This run uses the ASAP7 PDK with modified .lib files. The gates' delay, capacitance and power values were changed, so the results differ from those of the original ASAP7. The other PDK files (.lef, .gds, wire RC) are unchanged.

$ cat src/rtl/gmux_sel_ctrl_if.sv
// Request handshake and GMUX-side outputs of the select sequencer.
// The slave modport belongs to the sequencer. The master modport belongs to the requester.
interface gmux_sel_ctrl_if #(
    parameter int CNT_W = 8
);
    logic             req_vld;
    logic             req_sel;
    logic             req_rdy;
    logic             is0;
    logic             cen;
    logic             busy;
    logic             done;
    logic [CNT_W-1:0] sw_cnt;

    modport slave (
        input  req_vld, req_sel,
        output req_rdy, is0, cen, busy, done, sw_cnt
    );

    modport master (
        output req_vld, req_sel,
        input  req_rdy, is0, cen, busy, done, sw_cnt
    );
endinterface

$ cat src/rtl/gmux_sel_ctrl.sv
// Sequencer for the GMUX IS0 select.
// It gates CEN low, waits for quiescence, flips IS0, waits to settle, then re-enables CEN.
module gmux_sel_ctrl #(
    parameter int GATE_CYC   = 4,
    parameter int SETTLE_CYC = 4,
    parameter bit RESET_SEL  = 1'b0,
    parameter int CNT_W      = 8
) (
    input logic               clk,
    input logic               rst,
    gmux_sel_ctrl_if.slave    bus
);

    localparam int MAX_CYC = (GATE_CYC > SETTLE_CYC) ? GATE_CYC : SETTLE_CYC;
    localparam int TW      = $clog2(MAX_CYC + 1);

    if (GATE_CYC < 1) begin : g_bad_gate
        $error("GATE_CYC must be >= 1");
    end
    if (SETTLE_CYC < 1) begin : g_bad_settle
        $error("SETTLE_CYC must be >= 1");
    end
    if (CNT_W < 1) begin : g_bad_cnt
        $error("CNT_W must be >= 1");
    end

    typedef enum logic [1:0] {
        IDLE,
        GATE,
        SETTLE
    } state_t;

    state_t           state_q, state_d;
    logic [TW-1:0]    timer_q, timer_d;
    logic             is0_q, is0_d;
    logic             cen_q, cen_d;
    logic             done_q, done_d;
    logic             sel_q, sel_d;
    logic [CNT_W-1:0] cnt_q, cnt_d;
    logic             accept;

    assign bus.req_rdy = (state_q == IDLE) && !rst;
    assign accept      = bus.req_vld && bus.req_rdy;

    always_ff @(posedge clk) begin
        if (rst) begin
            state_q <= IDLE;
            timer_q <= '0;
            is0_q   <= RESET_SEL;
            cen_q   <= 1'b1;
            done_q  <= 1'b0;
            sel_q   <= RESET_SEL;
            cnt_q   <= '0;
        end else begin
            state_q <= state_d;
            timer_q <= timer_d;
            is0_q   <= is0_d;
            cen_q   <= cen_d;
            done_q  <= done_d;
            sel_q   <= sel_d;
            cnt_q   <= cnt_d;
        end
    end

    always_comb begin
        state_d = state_q;
        timer_d = timer_q;
        is0_d   = is0_q;
        cen_d   = cen_q;
        done_d  = 1'b0;
        sel_d   = sel_q;
        cnt_d   = cnt_q;
        case (state_q)
            IDLE: begin
                if (accept) begin
                    // A request for the current source completes at once, without touching CEN.
                    if (bus.req_sel == is0_q) begin
                        done_d = 1'b1;
                    end else begin
                        state_d = GATE;
                        cen_d   = 1'b0;
                        timer_d = TW'(GATE_CYC - 1);
                        sel_d   = bus.req_sel;
                    end
                end
            end
            GATE: begin
                if (timer_q == '0) begin
                    is0_d   = sel_q;
                    state_d = SETTLE;
                    timer_d = TW'(SETTLE_CYC - 1);
                end else begin
                    timer_d = timer_q - TW'(1);
                end
            end
            SETTLE: begin
                if (timer_q == '0) begin
                    cen_d   = 1'b1;
                    done_d  = 1'b1;
                    cnt_d   = cnt_q + CNT_W'(1);
                    state_d = IDLE;
                end else begin
                    timer_d = timer_q - TW'(1);
                end
            end
            default: state_d = IDLE;
        endcase
    end

    assign bus.is0    = is0_q;
    assign bus.cen    = cen_q;
    assign bus.busy   = (state_q != IDLE);
    assign bus.done   = done_q;
    assign bus.sw_cnt = cnt_q;

endmodule

$ cat src/flat_wrapper.sv
// flat-port wrapper written by rule: the top's interface ports become plain ports
module gmux_sel_ctrl_flat 
#(
    parameter int GATE_CYC   = 4,
    parameter int SETTLE_CYC = 4,
    parameter bit RESET_SEL  = 1'b0,
    parameter int CNT_W      = 8
)
  (clk, rst, bus_req_vld, bus_req_sel, bus_req_rdy, bus_is0, bus_cen, bus_busy, bus_done, bus_sw_cnt);
  gmux_sel_ctrl_if #(.CNT_W(CNT_W)) bus_i ();
  input logic clk;
  input logic rst;
  input wire logic [$bits(bus_i.req_vld)-1:0] bus_req_vld;
  input wire logic [$bits(bus_i.req_sel)-1:0] bus_req_sel;
  output wire logic [$bits(bus_i.req_rdy)-1:0] bus_req_rdy;
  output wire logic [$bits(bus_i.is0)-1:0] bus_is0;
  output wire logic [$bits(bus_i.cen)-1:0] bus_cen;
  output wire logic [$bits(bus_i.busy)-1:0] bus_busy;
  output wire logic [$bits(bus_i.done)-1:0] bus_done;
  output wire logic [$bits(bus_i.sw_cnt)-1:0] bus_sw_cnt;
  assign bus_i.req_vld = bus_req_vld;
  assign bus_i.req_sel = bus_req_sel;
  assign bus_req_rdy = bus_i.req_rdy;
  assign bus_is0 = bus_i.is0;
  assign bus_cen = bus_i.cen;
  assign bus_busy = bus_i.busy;
  assign bus_done = bus_i.done;
  assign bus_sw_cnt = bus_i.sw_cnt;
  gmux_sel_ctrl #(.GATE_CYC(GATE_CYC), .SETTLE_CYC(SETTLE_CYC), .RESET_SEL(RESET_SEL), .CNT_W(CNT_W)) u_core (.clk(clk), .rst(rst), .bus(bus_i));
endmodule
$ cat config.mk
export PLATFORM = asap7
export DESIGN_NAME = gmux_sel_ctrl_flat
export DESIGN_NICKNAME = d
export VERILOG_FILES = /design/src/rtl/gmux_sel_ctrl_if.sv /design/src/rtl/gmux_sel_ctrl.sv /design/src/flat_wrapper.sv
export SDC_FILE = /design/constraint.sdc
export NUM_CORES = 1
export LEC_CHECK = 0
export BUFFER_PORTS_ARGS = -buffer_cell BUFx3_ASAP7_75t_R
export CAP_MARGIN = 0
export CORE_MARGIN = 2
export CORE_UTILIZATION = 55
export CORNER = WC
export CTS_CLUSTER_DIAMETER = 15
export DETAILED_ROUTE_END_ITERATION = 8
export HOLD_SLACK_MARGIN = 5.0
export PLACE_DENSITY_LB_ADDON = 0.08
export SKIP_LAST_GASP = 1
export SLEW_MARGIN = 20
export SYNTH_ARGS = -nofsm -noshare
export SYNTH_HDL_FRONTEND = slang
export SYNTH_SLANG_ARGS = --single-unit
export WC_NLDM_LIB_FILES = /design/modified/asap7sc7p5t_AO_RVT_SS_nldm_211120.lib /design/modified/asap7sc7p5t_INVBUF_RVT_SS_nldm_220122.lib /design/modified/asap7sc7p5t_OA_RVT_SS_nldm_211120.lib /design/modified/asap7sc7p5t_SIMPLE_RVT_SS_nldm_211120.lib /design/modified/asap7sc7p5t_SEQ_RVT_SS_nldm_220123.lib
$ cat constraint.sdc
# times in ps, capacitances in fF
create_clock -name clk -period 370 [get_ports clk]
set_clock_uncertainty 10 [all_clocks]
set_input_delay 37 -clock clk [delete_from_list [all_inputs] [get_ports clk]]
set_output_delay 37 -clock clk [all_outputs]
set_load 0.5 [all_outputs]
$ cat asap7_excerpts/config.mk
# Excerpt of asap7/config.mk
# The design's config.mk overrides what is set with ?=.
export DONT_USE_CELLS          = *x1p*_ASAP7* *xp*_ASAP7*
export DONT_USE_CELLS          += SDF* ICG*
export PLACE_DENSITY ?= 0.60
export MIN_ROUTING_LAYER       ?= M2
export MIN_CLK_ROUTING_LAYER   ?= M4
export MAX_ROUTING_LAYER       ?= M7
$ cat asap7_excerpts/tech.lef
# Excerpt of asap7/lef/asap7_tech_1x_201209.lef
LAYER M2
  TYPE ROUTING ;
  DIRECTION HORIZONTAL ;
  WIDTH 0.018 ;
  PITCH 0.045 0.036 ;
END M2
LAYER M3
  TYPE ROUTING ;
  DIRECTION VERTICAL ;
  PITCH 0.036 ;
  WIDTH 0.018 ;
END M3
LAYER M4
  TYPE ROUTING ;
  DIRECTION HORIZONTAL ;
  PITCH 0.048 ;
  WIDTH 0.024 ;
END M4
LAYER M5
  TYPE ROUTING ;
  DIRECTION VERTICAL ;
  PITCH 0.048 ;
  WIDTH 0.024 ;
END M5
LAYER M6
  TYPE ROUTING ;
  DIRECTION HORIZONTAL ;
  PITCH 0.064 ;
  WIDTH 0.032 ;
END M6
LAYER M7
  TYPE ROUTING ;
  DIRECTION VERTICAL ;
  PITCH 0.064 ;
  WIDTH 0.032 ;
  TYPE ROUTING ;
  DIRECTION VERTICAL ;
END M7
# Excerpt of asap7/lef/asap7sc7p5t_28_R_1x_220121a.lef
SITE asap7sc7p5t
  CLASS CORE ;
  SIZE 0.054 BY 0.270 ;
END asap7sc7p5t
$ cat asap7_excerpts/setRC.tcl
# Excerpt of asap7/setRC.tcl
# Resistance in kohm and capacitance in fF, per um of wire. Final timing uses extracted values instead.
set_layer_rc -layer M2 -resistance 4.62311E-02 -capacitance 1.84542E-01
set_layer_rc -layer M3 -resistance 3.63251E-02 -capacitance 1.53955E-01
set_layer_rc -layer M4 -resistance 2.03083E-02 -capacitance 1.89434E-01
set_layer_rc -layer M5 -resistance 1.93005E-02 -capacitance 1.71593E-01
set_layer_rc -layer M6 -resistance 1.18619E-02 -capacitance 1.76146E-01
set_layer_rc -layer M7 -resistance 1.25311E-02 -capacitance 1.47030E-01
set_wire_rc -signal -resistance 3.23151E-02 -capacitance 1.73323E-01
set_wire_rc -clock -resistance 5.13971E-02 -capacitance 1.44549E-01
$ cat asap7_excerpts/modified/cells.lib
/* modified .lib: these are not the original PDK's values */
/* Excerpt of the modified library that the flow read. Cells: for some kinds of gate, the type with
   the most instances after synthesis of the first run. Some cells of the worst setup path after
   synthesis of the first run are included. Delay tables are given for some arcs of that path, cut
   to the rows and columns near its slews and loads. Where several tables fit an arc's edges, the
   slowest sets its delay; tables that set no delay on this path are left out. The other tables are
   samples, cut to their first index points. Units and nominal conditions, the same in each file,
   are given once. Other cells, attributes and tables are omitted. */
/* /design/modified/asap7sc7p5t_AO_RVT_SS_nldm_211120.lib (modified) */
library (asap7sc7p5t_AO_RVT_SS_nldm_211120) {
  delay_model : table_lookup;
  capacitive_load_unit (1,ff);
  leakage_power_unit : "1pW";
  time_unit : "1ps";
  voltage_unit : "1V";
  nom_voltage : 0.63;
  lu_table_template (delay_template_7x7_x1) {
    variable_1 : input_net_transition;
    variable_2 : total_output_net_capacitance;
  }
  cell (AO21x1_ASAP7_75t_R) {
    area : 0.08748;
    leakage_power () {
      value : 1244.54;
    }
    pin (Y) {
      direction : output;
      function : "(A1 * A2) + (B)";
      timing () {
        related_pin : "A1";
        timing_sense : positive_unate;
        timing_type : combinational;
        cell_rise (delay_template_7x7_x1) {
          index_1 ("5, 10");
          index_2 ("0.72, 1.44, 2.88");
          values ( \
            "17.6619, 21.4202, 28.3445", \
            "18.5657, 22.3263, 29.2496" \
          );
        }
      }
    }
    pin (A1) {
      direction : input;
      capacitance : 0.632842;
      rise_capacitance : 0.632842;
      fall_capacitance : 0.623684;
    }
    pin (A2) {
      direction : input;
      capacitance : 0.64975;
      rise_capacitance : 0.649457;
      fall_capacitance : 0.64975;
    }
    pin (B) {
      direction : input;
      capacitance : 0.650843;
      rise_capacitance : 0.646169;
      fall_capacitance : 0.650843;
    }
  }
}
/* /design/modified/asap7sc7p5t_INVBUF_RVT_SS_nldm_220122.lib (modified) */
library (asap7sc7p5t_INVBUF_RVT_SS_nldm_211120) {
  lu_table_template (delay_template_7x7_x1) {
    variable_1 : input_net_transition;
    variable_2 : total_output_net_capacitance;
  }
  power_lut_template (power_template_7x7_x1) {
    variable_1 : input_transition_time;
    variable_2 : total_output_net_capacitance;
  }
  cell (BUFx6f_ASAP7_75t_R) {
    area : 0.1458;
    leakage_power () {
      value : 4752.48;
    }
    pin (Y) {
      direction : output;
      function : "A";
      timing () {
        related_pin : "A";
        timing_sense : positive_unate;
        timing_type : combinational;
        cell_fall (delay_template_7x7_x1) {
          index_1 ("40, 80");
          index_2 ("5.76, 11.52");
          values ( \
            "37.5324, 42.9237", \
            "47.5049, 53.218" \
          );
        }
      }
    }
    pin (A) {
      direction : input;
      capacitance : 1.53336;
      rise_capacitance : 1.53336;
      fall_capacitance : 1.53169;
    }
  }
  cell (INVx1_ASAP7_75t_R) {
    area : 0.04374;
    leakage_power () {
      value : 1004.16;
    }
    pin (Y) {
      direction : output;
      function : "!A";
      timing () {
        related_pin : "A";
        timing_sense : negative_unate;
        timing_type : combinational;
        cell_rise (delay_template_7x7_x1) {
          index_1 ("5, 10, 20");
          index_2 ("0.72, 1.44");
          values ( \
            "9.93603, 14.6233", \
            "11.7055, 16.4251", \
            "15.21, 20.0288" \
          );
        }
      }
      internal_power () {
        related_pin : "A";
        rise_power (power_template_7x7_x1) {
          index_1 ("5, 10, 20");
          index_2 ("0.72, 1.44, 2.88");
          values ( \
            "0.0747852, 0.0759396, 0.0767603", \
            "0.0726473, 0.0742929, 0.0752603", \
            "0.0701977, 0.0713354, 0.0725478" \
          );
        }
      }
    }
    pin (A) {
      direction : input;
      capacitance : 0.868149;
      rise_capacitance : 0.868149;
      fall_capacitance : 0.867168;
    }
  }
}
/* /design/modified/asap7sc7p5t_OA_RVT_SS_nldm_211120.lib (modified) */
library (asap7sc7p5t_OA_RVT_SS_nldm_211120) {
  lu_table_template (delay_template_7x7_x1) {
    variable_1 : input_net_transition;
    variable_2 : total_output_net_capacitance;
  }
  cell (OA211x2_ASAP7_75t_R) {
    area : 0.11664;
    pin (Y) {
      direction : output;
      function : "(A1 * B * C) + (A2 * B * C)";
      timing () {
        related_pin : "B";
        timing_sense : positive_unate;
        timing_type : combinational;
        when : "(A1 * !A2 * C)";
        cell_rise (delay_template_7x7_x1) {
          index_1 ("10, 20, 40");
          index_2 ("1.44, 2.88");
          values ( \
            "37.8435, 43.9745", \
            "40.3274, 46.4523", \
            "45.1998, 51.3058" \
          );
        }
      }
    }
    pin (A1) {
      direction : input;
      capacitance : 0.533971;
      rise_capacitance : 0.531064;
      fall_capacitance : 0.533971;
    }
    pin (A2) {
      direction : input;
      capacitance : 0.568056;
      rise_capacitance : 0.568056;
      fall_capacitance : 0.567525;
    }
    pin (B) {
      direction : input;
      capacitance : 0.430632;
      rise_capacitance : 0.430632;
      fall_capacitance : 0.424723;
    }
    pin (C) {
      direction : input;
      capacitance : 0.442684;
      rise_capacitance : 0.442684;
      fall_capacitance : 0.434557;
    }
  }
  cell (OAI21x1_ASAP7_75t_R) {
    area : 0.11664;
    leakage_power () {
      value : 1489.18;
    }
    pin (Y) {
      direction : output;
      function : "(!A1 * !A2) + (!B)";
      timing () {
        related_pin : "A2";
        timing_sense : negative_unate;
        timing_type : combinational;
        cell_rise (delay_template_7x7_x1) {
          index_1 ("10, 20, 40, 80");
          index_2 ("0.72, 1.44");
          values ( \
            "15.3909, 19.7359", \
            "17.7782, 22.1446", \
            "21.635, 26.573", \
            "26.8124, 33.0404" \
          );
        }
      }
    }
    pin (A1) {
      direction : input;
      capacitance : 1.21332;
      rise_capacitance : 1.21332;
      fall_capacitance : 1.20181;
    }
    pin (A2) {
      direction : input;
      capacitance : 1.03175;
      rise_capacitance : 1.03175;
      fall_capacitance : 1.02955;
    }
    pin (B) {
      direction : input;
      capacitance : 1.37772;
      rise_capacitance : 1.37664;
      fall_capacitance : 1.37772;
    }
  }
}
/* /design/modified/asap7sc7p5t_SIMPLE_RVT_SS_nldm_211120.lib (modified) */
library (asap7sc7p5t_SIMPLE_RVT_SS_nldm_211120) {
  lu_table_template (delay_template_7x7_x1) {
    variable_1 : input_net_transition;
    variable_2 : total_output_net_capacitance;
  }
  power_lut_template (power_template_7x7_x1) {
    variable_1 : input_transition_time;
    variable_2 : total_output_net_capacitance;
  }
  cell (AND2x2_ASAP7_75t_R) {
    area : 0.08748;
    leakage_power () {
      value : 1693.85;
    }
    pin (Y) {
      direction : output;
      function : "(A * B)";
      timing () {
        related_pin : "A";
        timing_sense : positive_unate;
        timing_type : combinational;
        cell_rise (delay_template_7x7_x1) {
          index_1 ("5, 10, 20");
          index_2 ("1.44, 2.88, 5.76");
          values ( \
            "22.0986, 26.5297, 34.334", \
            "23.2123, 27.6411, 35.4509", \
            "25.258, 29.6731, 37.4805" \
          );
        }
      }
    }
    pin (A) {
      direction : input;
      capacitance : 0.456446;
      rise_capacitance : 0.456446;
      fall_capacitance : 0.445897;
    }
    pin (B) {
      direction : input;
      capacitance : 0.500196;
      rise_capacitance : 0.499686;
      fall_capacitance : 0.500196;
    }
  }
  cell (NAND2x1_ASAP7_75t_R) {
    area : 0.08748;
    leakage_power () {
      value : 1356.47;
    }
    pin (Y) {
      direction : output;
      function : "(!A) + (!B)";
    }
    pin (A) {
      direction : input;
      capacitance : 1.07288;
      rise_capacitance : 1.07288;
      fall_capacitance : 1.03521;
    }
    pin (B) {
      direction : input;
      capacitance : 1.07236;
      rise_capacitance : 1.07225;
      fall_capacitance : 1.07236;
    }
  }
  cell (NAND3x1_ASAP7_75t_R) {
    area : 0.16038;
    pin (Y) {
      direction : output;
      function : "(!A) + (!B) + (!C)";
      timing () {
        related_pin : "C";
        timing_sense : negative_unate;
        timing_type : combinational;
        cell_fall (delay_template_7x7_x1) {
          index_1 ("80, 160");
          index_2 ("0.72, 1.44, 2.88");
          values ( \
            "19.9934, 23.5196, 29.8469", \
            "23.8911, 28.6995, 36.7845" \
          );
        }
      }
    }
    pin (A) {
      direction : input;
      capacitance : 1.39815;
      rise_capacitance : 1.39687;
      fall_capacitance : 1.39815;
    }
    pin (B) {
      direction : input;
      capacitance : 1.35849;
      rise_capacitance : 1.35849;
      fall_capacitance : 1.30762;
    }
    pin (C) {
      direction : input;
      capacitance : 1.29836;
      rise_capacitance : 1.29836;
      fall_capacitance : 1.23753;
    }
  }
  cell (NOR2x1_ASAP7_75t_R) {
    area : 0.08748;
    leakage_power () {
      value : 933.246;
    }
    pin (Y) {
      direction : output;
      function : "(!A * !B)";
      timing () {
        related_pin : "A";
        timing_sense : negative_unate;
        timing_type : combinational;
        cell_rise (delay_template_7x7_x1) {
          index_1 ("5, 10");
          index_2 ("0.72, 1.44, 2.88");
          values ( \
            "13.2475, 17.6651, 26.4038", \
            "14.798, 19.2483, 28.023" \
          );
        }
      }
    }
    pin (A) {
      direction : input;
      capacitance : 1.01542;
      rise_capacitance : 0.986139;
      fall_capacitance : 1.01542;
    }
    pin (B) {
      direction : input;
      capacitance : 1.03211;
      rise_capacitance : 1.03211;
      fall_capacitance : 1.03025;
    }
  }
  cell (OR3x1_ASAP7_75t_R) {
    area : 0.08748;
    leakage_power () {
      value : 1033.5;
    }
    pin (Y) {
      direction : output;
      function : "(A) + (B) + (C)";
      internal_power () {
        related_pin : "C";
        rise_power (power_template_7x7_x1) {
          index_1 ("5, 10, 20");
          index_2 ("0.72, 1.44");
          values ( \
            "0.0826854, 0.0856511", \
            "0.0810327, 0.0839994", \
            "0.0769796, 0.0794767" \
          );
        }
      }
    }
    pin (A) {
      direction : input;
      capacitance : 0.779834;
      rise_capacitance : 0.779834;
      fall_capacitance : 0.778783;
    }
    pin (B) {
      direction : input;
      capacitance : 0.725482;
      rise_capacitance : 0.716119;
      fall_capacitance : 0.725482;
    }
    pin (C) {
      direction : input;
      capacitance : 0.726222;
      rise_capacitance : 0.713536;
      fall_capacitance : 0.726222;
    }
  }
  cell (OR5x1_ASAP7_75t_R) {
    area : 0.11664;
    pin (Y) {
      direction : output;
      function : "(A) + (B) + (C) + (D) + (E)";
      timing () {
        related_pin : "E";
        timing_sense : positive_unate;
        timing_type : combinational;
        cell_fall (delay_template_7x7_x1) {
          index_1 ("20, 40, 80");
          index_2 ("2.88, 5.76");
          values ( \
            "72.657, 86.9332", \
            "75.1133, 89.3719", \
            "79.1446, 93.4301" \
          );
        }
      }
    }
    pin (A) {
      direction : input;
      capacitance : 0.685942;
      rise_capacitance : 0.685942;
      fall_capacitance : 0.682986;
    }
    pin (B) {
      direction : input;
      capacitance : 0.617329;
      rise_capacitance : 0.608474;
      fall_capacitance : 0.617329;
    }
    pin (C) {
      direction : input;
      capacitance : 0.615135;
      rise_capacitance : 0.603608;
      fall_capacitance : 0.615135;
    }
    pin (D) {
      direction : input;
      capacitance : 0.616953;
      rise_capacitance : 0.603375;
      fall_capacitance : 0.616953;
    }
    pin (E) {
      direction : input;
      capacitance : 0.669771;
      rise_capacitance : 0.654789;
      fall_capacitance : 0.669771;
    }
  }
  cell (XOR2x2_ASAP7_75t_R) {
    area : 0.16038;
    leakage_power () {
      value : 4048.58;
    }
    pin (Y) {
      direction : output;
      function : "(A * !B) + (!A * B)";
      timing () {
        related_pin : "A";
        timing_sense : positive_unate;
        timing_type : combinational;
        when : "!B";
        cell_rise (delay_template_7x7_x1) {
          index_1 ("5, 10, 20");
          index_2 ("1.44, 2.88, 5.76");
          values ( \
            "21.3818, 25.3338, 32.1433", \
            "22.3246, 26.2682, 33.0728", \
            "23.9487, 27.8922, 34.6858" \
          );
        }
      }
    }
    pin (A) {
      direction : input;
      capacitance : 1.25394;
      rise_capacitance : 1.15959;
      fall_capacitance : 1.25394;
    }
    pin (B) {
      direction : input;
      capacitance : 1.33371;
      rise_capacitance : 1.33371;
      fall_capacitance : 1.32186;
    }
  }
}
/* /design/modified/asap7sc7p5t_SEQ_RVT_SS_nldm_220123.lib (modified) */
library (asap7sc7p5t_SEQ_RVT_SS_nldm_220123) {
  lu_table_template (delay_template_7x7) {
    variable_1 : input_net_transition;
    variable_2 : total_output_net_capacitance;
  }
  power_lut_template (passive_power_template_7x1) {
    variable_1 : input_transition_time;
  }
  cell (DFFHQNx1_ASAP7_75t_R) {
    area : 0.2916;
    leakage_power () {
      value : 4061.23;
    }
    pin (QN) {
      direction : output;
      function : "IQN";
      timing () {
        related_pin : "CLK";
        timing_sense : non_unate;
        timing_type : rising_edge;
        cell_rise (delay_template_7x7) {
          index_1 ("5, 10, 20");
          index_2 ("1.44, 2.88, 5.76, 11.52");
          values ( \
            "80.3614, 93.4991, 115.666, 155.565", \
            "82.2533, 95.3972, 117.56, 157.462", \
            "86.1124, 99.2514, 121.423, 161.317" \
          );
        }
      }
    }
    pin (CLK) {
      direction : input;
      capacitance : 0.522566;
      rise_capacitance : 0.522483;
      fall_capacitance : 0.522566;
      internal_power () {
        when : "(!D * !QN)";
        fall_power (passive_power_template_7x1) {
          index_1 ("5, 10, 20");
          values ( \
            "0.500945, 0.498611, 0.494063" \
          );
        }
      }
    }
    pin (D) {
      direction : input;
      capacitance : 0.613929;
      rise_capacitance : 0.613929;
      fall_capacitance : 0.606829;
    }
    ff (IQN,IQNN) {
      clocked_on : "CLK";
      next_state : "!D";
    }
  }
}
Results with the modified .lib:
Word-level counts from Yosys, hierarchy flattened
Cells that the tools add are included. W data, S select, Z words.

Output and inout port bits: 13. Register bits: 17. Input port bits: 4.

Mux-type cells: 18. Reductions and logical operators: 14. Bitwise operators: 1. $add $sub $neg: 2. Eq/ne operators: 8.

Operators by type and width (count): $mux W3 (4); $reduce_and A4 Y1 (3); $pmux W3 S3 (1); $add A8 B1 Y8 const B (1); $mux W2 (4); $mux W1 (6); $ne A2 B1 Y1 const B (3); $pmux W2 S3 (1); $ne A2 B2 Y1 const B (2); $pmux W1 S2 (2); $reduce_and A2 Y1 (2); $reduce_bool A2 Y1 (2); $logic_not A3 Y1 (1); $reduce_and A3 Y1 (1); $reduce_bool A3 Y1 (1); $sub A3 B1 Y3 const B (1); $eq A2 B1 Y1 const B (1); $eq A2 B2 Y1 const B (1); $logic_and A1 B1 Y1 (2); $logic_not A2 Y1 (1); $eq A1 B1 Y1 (1); $logic_not A1 Y1 (1); $not A1 Y1 (1).

Longest topological paths before layout
Gate-level depths: netlist of the first run.

Depth after elaboration: 5. Depth in mapped cells: 6.

Worst setup path after synthesis of the first run
OpenSTA, ideal clock, no wires.

Kind: reg2reg. From: reg u_core.timer_q[1]. To: reg u_core.cnt_q[3] (netlist: u_core.bus.sw_cnt[3]). Required time: 329.6 ps. Path buffers: 1. Stages on the path, launching flop included: 6. Slack: 21.3 ps. Data arrival time: 308.3 ps. Library setup time: 30.4 ps. Period minus slack after synthesis: 348.7 ps. Cells stage by stage: DFFHQNx1 > NAND3x1 > OR5x1 > BUFx6f > OAI21x1 > OA211x2.

Word-level cells in the longest chain between the ends: 2.

RTL lines: from (decl) (RTL line gmux_sel_ctrl.sv:34) `logic [TW-1:0] timer_q, timer_d;`; from (signal assigned) (RTL line gmux_sel_ctrl.sv:56) `timer_q <= timer_d;`; $logic_not A3 Y1 (RTL line gmux_sel_ctrl.sv:97) `if (timer_q == '0) begin`; $reduce_and A2 Y1 (no source line); to (signal assigned) (RTL line gmux_sel_ctrl.sv:61) `cnt_q <= cnt_d;`; to (decl) (RTL line gmux_sel_ctrl.sv:39) `logic [CNT_W-1:0] cnt_q, cnt_d;`.

No other way between the ends. A chain may end at the register's enable or synchronous reset.

Final worst setup path of the first run
From: reg u_core.state_q[0]. To: out bus_req_rdy.

Word-level cells in the longest chain between the ends: 2.

RTL lines: from (decl) (RTL line gmux_sel_ctrl.sv:33) `state_t state_q, state_d;`; from (signal assigned) (RTL line gmux_sel_ctrl.sv:55) `state_q <= state_d;`; $logic_not A2 Y1 (RTL line gmux_sel_ctrl.sv:42) `assign bus.req_rdy = (state_q == IDLE) && !rst;`; $logic_and A1 B1 Y1 (RTL line gmux_sel_ctrl.sv:42); to (decl) (RTL line flat_wrapper.sv:15) `output wire logic [$bits(bus_i.req_rdy)-1:0] bus_req_rdy;`.

No other way between the ends.

Use of the excerpt's cells after synthesis of the first run
Instances and area: INVx1 (count 19, total area 0.831 sq um); DFFHQNx1 (count 17, total area 4.957 sq um); OR3x1 (count 8, total area 0.700 sq um); AO21x1 (count 6, total area 0.525 sq um); OAI21x1 (count 5, total area 0.583 sq um); OA211x2 (count 4, total area 0.467 sq um); AND2x2 (count 4, total area 0.350 sq um); NAND2x1 (count 4, total area 0.350 sq um); BUFx6f (count 3, total area 0.437 sq um); NAND3x1 (count 2, total area 0.321 sq um); XOR2x2 (count 2, total area 0.321 sq um); OR5x1 (count 1, total area 0.117 sq um); NOR2x1 (count 1, total area 0.087 sq um); other types (17) (count 29, total area 3.149 sq um); total (count 105, total area 13.195 sq um).

Cell delays on the worst setup path before layout of the first run
OpenSTA, ideal clock, no wires.

Kind: reg2reg. Launch clock arrival: 0.0 ps.

Arcs: DFFHQNx1 (timing arc CLK to QN, edges rise to rise, input transition 0.0 ps, fanout 5, output load 4.94 fF, arc delay 107.5 ps); NAND3x1 (timing arc C to Y, edges rise to fall, input transition 90.6 ps, fanout 2, output load 1.40 fF, arc delay 24.0 ps); OR5x1 (timing arc E to Y, edges fall to fall, input transition 25.6 ps, fanout 3, output load 3.94 fF, arc delay 78.6 ps); BUFx6f (timing arc A to Y, edges fall to fall, input transition 46.7 ps, fanout 10, output load 9.07 fF, arc delay 42.3 ps); OAI21x1 (timing arc A2 to Y, edges fall to rise, input transition 22.3 ps, fanout 1, output load 0.43 fF, arc delay 16.4 ps); OA211x2 (timing arc B to Y, edges rise to rise, input transition 31.0 ps, fanout 1, output load 0.61 fF, arc delay 39.5 ps).

Data arrival time: 308.3 ps. Required time: 329.6 ps. Slack: 21.3 ps.

Results with the modified .lib:
==> results.toml, run 1 <==
[timing]
slew_headroom_pct = 69.0
setup_viol_count_final = 0
finalSetupTns_ps = 0
max_freq_mhz = 2760
hold_viol = 0
setup_ws_ps = 7.22
maxSlewViolCount = 0
min_period_over_period_pct = 98.0
rsz0062_at_grt = "true"
period_minus_slack_ps = 363
worst_pin_slew_ps = 99.2

[clocking]
cts_buffers = 3
clk_pin_slew_ps = 51
cts_sinks = 17
clock-root-buffer = "BUFx2"
cts_buffer_depth = 2
insertion_delay_ps = 68
cts_tree = "done"
htreeDepth = 1

[route]
routed_wirelength_um = 240
remaining_drc_errors = 0
drt_iter0_markers = 55
via_count = 983
dr_wl_m4_um = 22
routed-wl-m3_um = 126
avgViaCountPerCell = 5.92
dr.pass1.iters = 4
wire_per_inst_um = 1.45
ant_nets = 0
wl_m2_um = 83

[worst_setup_path]
critPathArrivalTime_ps = 316
crit_path_max_fanout = 4
path_cells = "NAND2x1 > BUFx3 > NOR2x1 > BUFx3"
crit_required_ps = 323
max_stage_delay_ps = 128
cpMostUsedCell = "BUFx3"
setup.worst_path.class = "reg -> out"
endpoint_kind = "primary output"
crit_path_start_kind = "flip-flop"
cpMaxStageDelayCell = "DFFHQNx1"

[final_layout]
nets = 137
fillers = 123
drive_gt1_share_pct = 40.2
final-seq-area_sq_um = 4.96
multiInputGateArea_sq_um = 6.65
area_growth_pct = 23.1
final_cells = 166
antennaDiodeCount = 0
final_util_pct = 73.6

[global_route]
grt_start_max_net_pins = 13
grt_overflow_total = 0
grt_pass1_wl_um = 404
track_usage_pct = 3.98
first_global_vias = 980

[power_and_ir_drop]
ir_worst_vdd_uv = 2790
p_int_w = 0.0000699
powerDensity_nw_per_um2 = 5960
p_leak_nw = 232
power_frac_clock_pct = 25.9
p_sw_share_pct = 27.5
seq_power_share_pct = 53.6
switchingPower_w = 0.0000266
power_frac_comb_pct = 20.6

[yosys]
netlist_area_sq_um = 13.2
ys_ff_latch = 17
syn-instance-count = 105
yosysSeqAreaShare_pct = 37.6
syn_area_per_cell_sq_um = 0.126
yosysWarnings = 1
synth.distinct_cells = 30
synth_nets = 109

[floorplanning]
die-area_sq_um = 79.2
fp-row-count = 17
die_x_um = 8.90
die_h_um = 8.90
start_util_pct = 59.8
core-area_sq_um = 22.1
ioPinCount = 17

[placed_design]
placed_cells = 156
dp_worst_setup_slack_ps = 24.2
dpl.hpwl_um = 187
gp_congestion = 0.501
port_buffers = 16

[min_path]
min_path_type = "in -> reg"

[flow_run]
maxCapViolCount = 0

[run_status]
status = "finished, final reports clean"
-- timing repair --
action	in CTS	in global routing
setup buffers	1	2
hold endpoints to repair	5	0
hold buffers	3	0
gates resized for setup	0	1
setup endpoints to repair	1	1
pin swaps	0	1
-- per-layer routing --
metal	GRT usage, %	part of all wire (%)
M3	8.34	53
M7	0	0
M5	1.32	2.9
M4	2.50	9.2
M6	0	0
M2	7.20	35
-- power groups by stage --
| stage | logic, W | clock network [W] | registers (W) |
|---|---|---|---|
| 3_3_place_gp | 0.0000181 | 0 | 0.0000539 |
| 6_report | 0.0000199 | 0.0000250 | 0.0000518 |
| 3_5_place_dp | 0.0000184 | 0 | 0.0000540 |
| 4_1_cts | 0.0000194 | 0.0000251 | 0.0000519 |
| 5_1_grt | 0.0000207 | 0.0000268 | 0.0000519 |
| 2_1_floorplan | 0.0000150 | 0 | 0.0000537 |
-- worst paths after layout --
check	from	end	slack (ps)	cells past startpoint
min	bus_req_vld	u_core.bus.done	14	4
max	u_core.state_q[0]	bus_req_rdy	7	4
min reg2reg	u_core.timer_q[2]	u_core.timer_q[2]	93	2
max reg2reg	u_core.state_q[0]	u_core.bus.done	14	5
-- synth_stat cells, drive strengths merged --
master | n | area share, %
INV | 20 | 7.0
XOR2 | 2 | 2.4
AND4 | 2 | 1.7
AND3 | 6 | 4.2
OAI22 | 1 | 1.1
DFFHQN | 17 | 38
OAI21 | 5 | 4.4
AOI21 | 4 | 3.5
AO221 | 1 | 1.1
AOI211 | 1 | 1.3
XNOR2 | 2 | 2.5
OR2 | 4 | 2.9
OR5 | 1 | 0.88
OR4 | 3 | 2.3
AO21 | 6 | 4.0
BUF | 6 | 5.1
OA211 | 4 | 3.5
NAND2 | 4 | 2.7
NOR2 | 1 | 0.66
AND2 | 4 | 2.7
OR3 | 8 | 5.3
OA21 | 1 | 0.77
NAND3 | 2 | 2.4
-- area by class of cell --
class	instances	area share (%)
flip-flops and latches	17	30.5
clock buffers	4	1.80
multi-input cells	62	40.9
repair buffers	29	15.0
inverters	20	5.66
well taps	34	6.10
-- registers in the layout (all words and copies together), names as in the netlist --
register and cells:
u_core.bus.done 1, u_core.bus.sw_cnt 8, u_core.sel_q 1, u_core.bus.is0 1, u_core.bus.cen 1, u_core.state_q 2, u_core.timer_q 3
-- worst max-delay path, delay by kind of cell (launching register included) --
kind                   cells  cell delay [ps]
buffers and inverters      2               66
DFF                        1              128
and+or+nand+nor            2               55
-- stage by stage --
| step | hold WS [ps] | power (W) | cell area (sq um) |
|---|---|---|---|
| floorplan | 51.8 | 0.0000687 | 13.2 |
| global placement | 59.7 | 0.0000720 | 15.5 |
| detailed placement | 60.6 | 0.0000723 | 15.5 |
| CTS | 13.8 | 0.0000963 | 16.1 |
| global route | 9.50 | 0.0000994 | 16.2 |
| finish | 13.5 | 0.0000968 | 16.2 |
-- cell usage in the layout, fill, tap and decap left out, types with 2 or more instances in the layout --
cell and n:
AND2x2 4, AND3x1 4, AND3x2 2, AO21x1 6, AOI21x1 4, BUFx2 15
BUFx3 17, DFFHQNx1 17, INVx1 19, NAND2x1 4, NAND3x1 2, OA211x2 4
OAI21x1 5, OR2x2 3, OR3x1 8, OR4x1 3, XOR2x2 2
-- cells by family after synthesis --
group	after synthesis	synth area share [%]
AO/OA/AOI/OAI	23	19.8
flip-flops	17	37.6
XOR/XNOR	4	4.97
AND/OR/NAND/NOR	35	25.6
buffers and inverters	26	12.0
(Power assumes the default switching activity.)
==> run 2: changes to the inputs <==
--- a/config.mk
+++ b/config.mk
@@ -12,8 +12,9 @@
 export CORNER = WC
 export CTS_CLUSTER_DIAMETER = 15
 export DETAILED_ROUTE_END_ITERATION = 8
+export GPL_ROUTABILITY_DRIVEN = 0
 export HOLD_SLACK_MARGIN = 5.0
-export PLACE_DENSITY_LB_ADDON = 0.08
+export PLACE_DENSITY = 0.82
 export SKIP_LAST_GASP = 1
 export SLEW_MARGIN = 20
 export SYNTH_ARGS = -nofsm -noshare
Results with the modified .lib:
==> run 2 against run 1 <==
Net effect:
- setup slack gained 2.4 ps
- global-route usage is 0.14 points lower
- critical path type unchanged
- total power rose by 9.1%
- flip-flop and latch count unchanged
- cell count did not move
- first-iteration DRC count shrank 65%
- core utilization grew 0.33 points
==> results.toml, run 2 (same netlist as run 1, synthesis figures left out) <==
[run_status]
status = "finished, final reports clean"

[flow_run]
maxCapViolCount = 0

[worst_setup_path]
r2r_slack_ps = 12
crit_path_start_kind = "flip-flop"
reg2reg_to = "u_core.bus.sw_cnt[6]"
r2r-start = "u_core.state_q[0]"
endpoint_kind = "primary output"
r2r_cells = 4
crit_path_max_fanout = 4
setup.worst_path.class = "reg -> out"
crit_required_ps = 323
critPathArrivalTime_ps = 313

[clocking]
clk_pin_slew_ps = 53
htreeDepth = 1
cts_buffers = 3
clock-root-buffer = "BUFx2"
cts_sinks = 17
cts_tree = "done"
insertion_delay_ps = 68
cts_buffer_depth = 2

[placed_design]
dp_worst_setup_slack_ps = -3.53
dpl.hpwl_um = 182
port_buffers = 16

[route]
wire_per_inst_um = 1.42
dr.pass1.iters = 2
remaining_drc_errors = 0
avgViaCountPerCell = 5.70
via_count = 947
ant_nets = 0
drt_iter0_markers = 19
routed_wirelength_um = 235

[global_route]
grt_overflow_total = 0
grt_start_max_net_pins = 13
grt_pass1_wl_um = 389
track_usage_pct = 3.84
first_global_vias = 863

[floorplanning]
start_util_pct = 59.8
fp-row-count = 17
die_x_um = 8.90
core-area_sq_um = 22.1
ioPinCount = 17
die-area_sq_um = 79.2
die_h_um = 8.90

[min_path]
hold_path_depth = 4
hp-start = "bus_req_vld"
min_path_type = "in -> reg"
hold_end = "u_core.bus.done"

[final_layout]
fillers = 116
area_growth_pct = 23.6
largest_register_ffs = 8
final_cell_mix = "19 x INVx1, 17 x BUFx3, 17 x DFFHQNx1"
nets = 137
final_util_pct = 74.0
drive_gt1_share_pct = 40.9
final_common_cell = "INVx1"
antennaDiodeCount = 0

[timing]
maxSlewViolCount = 0
setup_ws_ps = 9.66
hold_viol = 0
period_minus_slack_ps = 360
min_period_over_period_pct = 97.4
max_freq_mhz = 2780
slew_headroom_pct = 68.9
setup_viol_count_final = 0
rsz0062_at_grt = "true"
worst_pin_slew_ps = 99.6

[power_and_ir_drop]
p_leak_nw = 233
ir_worst_vdd_uv = 3800
powerDensity_nw_per_um2 = 6470
## run 2: layout make-up
type / instances / area, sq um / share of cell area [%]
repair buffers: 29 / 2.36 / 14.5
flip-flops and latches: 17 / 4.96 / 30.4
multi-input cells: 62 / 6.66 / 40.8
well taps: 34 / 0.991 / 6.08
inverters: 20 / 0.919 / 5.63
clock buffers: 4 / 0.423 / 2.59
## run 2: worst max-delay path: stages, from the launching register on
cell and delay [ps]:
DFFHQNx1 128, NAND2x1 35, BUFx3 38, NOR2x1 16
BUFx3 28
## run 2: where the power goes
| group | leakage (nW) | switching [W] | internal, W | total (W) |
|---|---|---|---|---|
| clock | 5.94 | 0.0000162 | 0.0000177 | 0.0000339 |
| combinational | 169 | 0.00000963 | 0.0000101 | 0.0000199 |
| sequential | 57.4 | 0.00000169 | 0.0000500 | 0.0000517 |
| total | 233 | 0.0000275 | 0.0000778 | 0.000106 |
## run 2: repair_timing
item                                   CTS  global route
setup endpoints to repair                6             1
pin swaps                                1             1
hold buffers                             3             0
endpoints found under the hold margin    6             0
setup buffers                            2             1
resized for setup                        2             0
## run 2: metal layers
layer	up-vias	GRT usage, %	wire (um)	share of wire, %
M7	-	0	0	0
M6	0	0	0	0
M5	0	1.11	4	1.7
M4	12	2.34	30	13
M3	49	7.32	110	47
M2	486	8.00	90	38
M1	400	-	-	-
## run 2: stage by stage
step	hold WS (ps)	instances	area (sq um)	setup TNS [ps]	power (W)
6_report	9.57	166	16.3	0	0.000106
5_1_grt	8.23	166	16.3	-1.15	0.000108
4_1_cts	10.2	165	16.2	0	0.000105
3_5_place_dp	61.0	156	15.4	-6.56	0.0000724
3_3_place_gp	60.2	156	15.4	0	0.0000722
2_1_floorplan	51.8	105	13.2	0	0.0000687
## run 2: worst max path at each step
| stage | start | to | slack, ps | cells after the start |
|---|---|---|---|---|
| 4_1_cts | u_core.state_q[0] | bus_req_rdy | 4 | 4 |
| 6_report | u_core.state_q[0] | bus_req_rdy | 10 | 4 |
| 5_1_grt | u_core.state_q[0] | bus_req_rdy | -1 | 4 |
| 3_5_place_dp | u_core.state_q[0] | u_core.bus.sw_cnt[6] | -4 | 4 |
| 2_1_floorplan | u_core.timer_q[1] | u_core.bus.sw_cnt[3] | 21 | 5 |
| 3_3_place_gp | u_core.state_q[0] | u_core.bus.sw_cnt[6] | 2 | 4 |
==> run 3: changes to the inputs <==
--- a/config.mk
+++ b/config.mk
@@ -14,7 +14,7 @@
 export DETAILED_ROUTE_END_ITERATION = 8
 export GPL_ROUTABILITY_DRIVEN = 0
 export HOLD_SLACK_MARGIN = 5.0
-export PLACE_DENSITY = 0.82
+export PLACE_DENSITY = 0.78
 export SKIP_LAST_GASP = 1
 export SLEW_MARGIN = 20
 export SYNTH_ARGS = -nofsm -noshare
==> constraint.sdc (replaced) <==
# times in ps, capacitances in fF
create_clock -name clk -period 370 [get_ports clk]
set_clock_uncertainty 10 [all_clocks]
set_input_delay 55.5 -clock clk [delete_from_list [all_inputs] [get_ports clk]]
set_output_delay 55.5 -clock clk [all_outputs]
set_load 0.5 [all_outputs]
Results with the modified .lib:
==> run 3 against run 2 <==
Net effect:
- core utilization down 0.73 points
- highest routed layer unchanged
- register-to-register slack gained 4 ps
- die area unchanged
- flip-flop and latch count unchanged
- clock-buffer cell count stayed put
- sequential power barely moved
- critical path depth unchanged
- first-iteration DRC count fell by 11%
- critical endpoint unchanged
- non-clock buffer count is 3 lower
- cell area shrank 0.98%
- hold slack improved by 8.1 ps
- maximum frequency about the same
==> results.toml, run 3 (same netlist as run 1, synthesis figures left out) <==
[run_status]
status = "finished, final reports clean"

[placed_design]
dp_worst_setup_slack_ps = 20.6
port_buffers = 16
dpl.hpwl_um = 179
placed_cells = 156

[worst_setup_path]
crit_required_ps = 305
r2r-start = "u_core.state_q[0]"
critPathArrivalTime_ps = 295
crit_path_max_fanout = 5
r2r_slack_ps = 16
reg2reg_to = "u_core.bus.sw_cnt[3]"
endpoint_kind = "primary output"
crit_path_start_kind = "flip-flop"
setup.worst_path.class = "reg -> out"
r2r_cells = 6

[clocking]
cts_tree = "done"
insertion_delay_ps = 69
cts_buffer_depth = 2
clock-root-buffer = "BUFx2"
cts_sinks = 17
htreeDepth = 1
clk_pin_slew_ps = 52
cts_buffers = 3

[global_route]
grt_start_max_net_pins = 13
m4_usage_pct = 2.29
gr-usage-m2_pct = 7.50
grt_overflow_total = 0
top_usage_layer = "M2"
track_usage_pct = 3.65
first_global_vias = 863
grt_pass1_wl_um = 376
use_m3_pct = 7.16

[final_layout]
drive_gt1_share_pct = 38.8
multiInputGateArea_sq_um = 6.65
final-seq-area_sq_um = 4.96
final_cell_mix = "19 x INVx1, 17 x BUFx3, 17 x DFFHQNx1"
largest_register_ffs = 8
final_util_pct = 73.2
final_common_cell = "INVx1"
final_cells = 163
nets = 134
area_growth_pct = 22.4
fillers = 110
antennaDiodeCount = 0

[route]
routed_wirelength_um = 231
drt_iter0_markers = 17
wire_per_inst_um = 1.42
routed-wl-m3_um = 108
avgViaCountPerCell = 5.83
via_count = 951
dr.pass1.iters = 2
dr_wl_m4_um = 24
wl_m2_um = 91
remaining_drc_errors = 0
ant_nets = 0

[floorplanning]
die_h_um = 8.90
start_util_pct = 59.8
fp-row-count = 17
die_x_um = 8.90
die-area_sq_um = 79.2
ioPinCount = 17
core-area_sq_um = 22.1

[timing]
setup_ws_ps = 9.47
maxSlewViolCount = 0
rsz0062_at_grt = "false"
slew_headroom_pct = 70.8
max_freq_mhz = 2770
setup_viol_count_final = 0
holdWs_ps = 17.6
period_minus_slack_ps = 361
min_period_over_period_pct = 97.4
worst_pin_slew_ps = 93.4
hold_viol = 0
finalSetupTns_ps = 0

[min_path]
hold_path_depth = 4
hold_end = "u_core.sel_q"
min_path_type = "in -> reg"
hp-start = "bus_req_sel"

[power_and_ir_drop]
ir_worst_vdd_uv = 2770
p_leak_nw = 230
powerDensity_nw_per_um2 = 6440

[flow_run]
maxCapViolCount = 0
-- run 3: repair_timing --
action / 4_1_cts / 5_1_grt
hold buffers: 1 / 0
resized for setup: 0 / 0
setup buffers: 3 / 0
setup endpoints to repair: 2 / 0
endpoints found under the hold margin: 4 / 0
-- run 3: layout make-up --
type | count | share of cell area [%]
inverter | 20 | 5.69
clock buffer | 4 | 2.62
multi-input combinational | 62 | 41.2
sequential | 17 | 30.7
timing repair buffer | 26 | 13.7
tap | 34 | 6.14
-- run 3: metrics by stage --
stage,instance area [sq um],power (W)
2_1_floorplan,13.2,0.0000687
3_3_place_gp,15.5,0.0000721
3_5_place_dp,15.5,0.0000724
4_1_cts,16.2,0.000104
5_1_grt,16.2,0.000106
6_report,16.2,0.000104
-- run 3: power by group --
group | switching, W | leakage [nW] | total (W) | internal, W
clock network | 0.0000157 | 5.94 | 0.0000334 | 0.0000177
registers | 0.00000154 | 57.4 | 0.0000516 | 0.0000500
logic | 0.00000956 | 167 | 0.0000190 | 0.00000926
-- run 3: critical path, cell delays in order, from the launching register on --
cell      delay, ps
DFFHQNx1        100
BUFx3            38
NAND2x1          33
NOR2x1           26
BUFx3            30
-- run 3: worst max-delay path by stage --
| stage | startpoint | to | slack, ps | depth (start not counted) |
|---|---|---|---|---|
| after floorplan | u_core.timer_q[1] | u_core.bus.sw_cnt[3] | 21 | 5 |
| after global placement | u_core.state_q[0] | u_core.timer_q[1] | 25 | 5 |
| after detailed placement | u_core.state_q[0] | u_core.timer_q[1] | 21 | 5 |
| after CTS | u_core.state_q[0] | bus_req_rdy | 11 | 4 |
| after global routing | u_core.state_q[0] | bus_req_rdy | 0.9 | 4 |
| final | u_core.state_q[0] | bus_req_rdy | 9 | 4 |
-- run 3: routing by layer --
layer / vias to the layer above / part of all wire (%)
M7: - / 0
M6: 0 / 0
M5: 0 / 3.0
M4: 12 / 10
M3: 50 / 47
M2: 495 / 39
M1: 394 / -
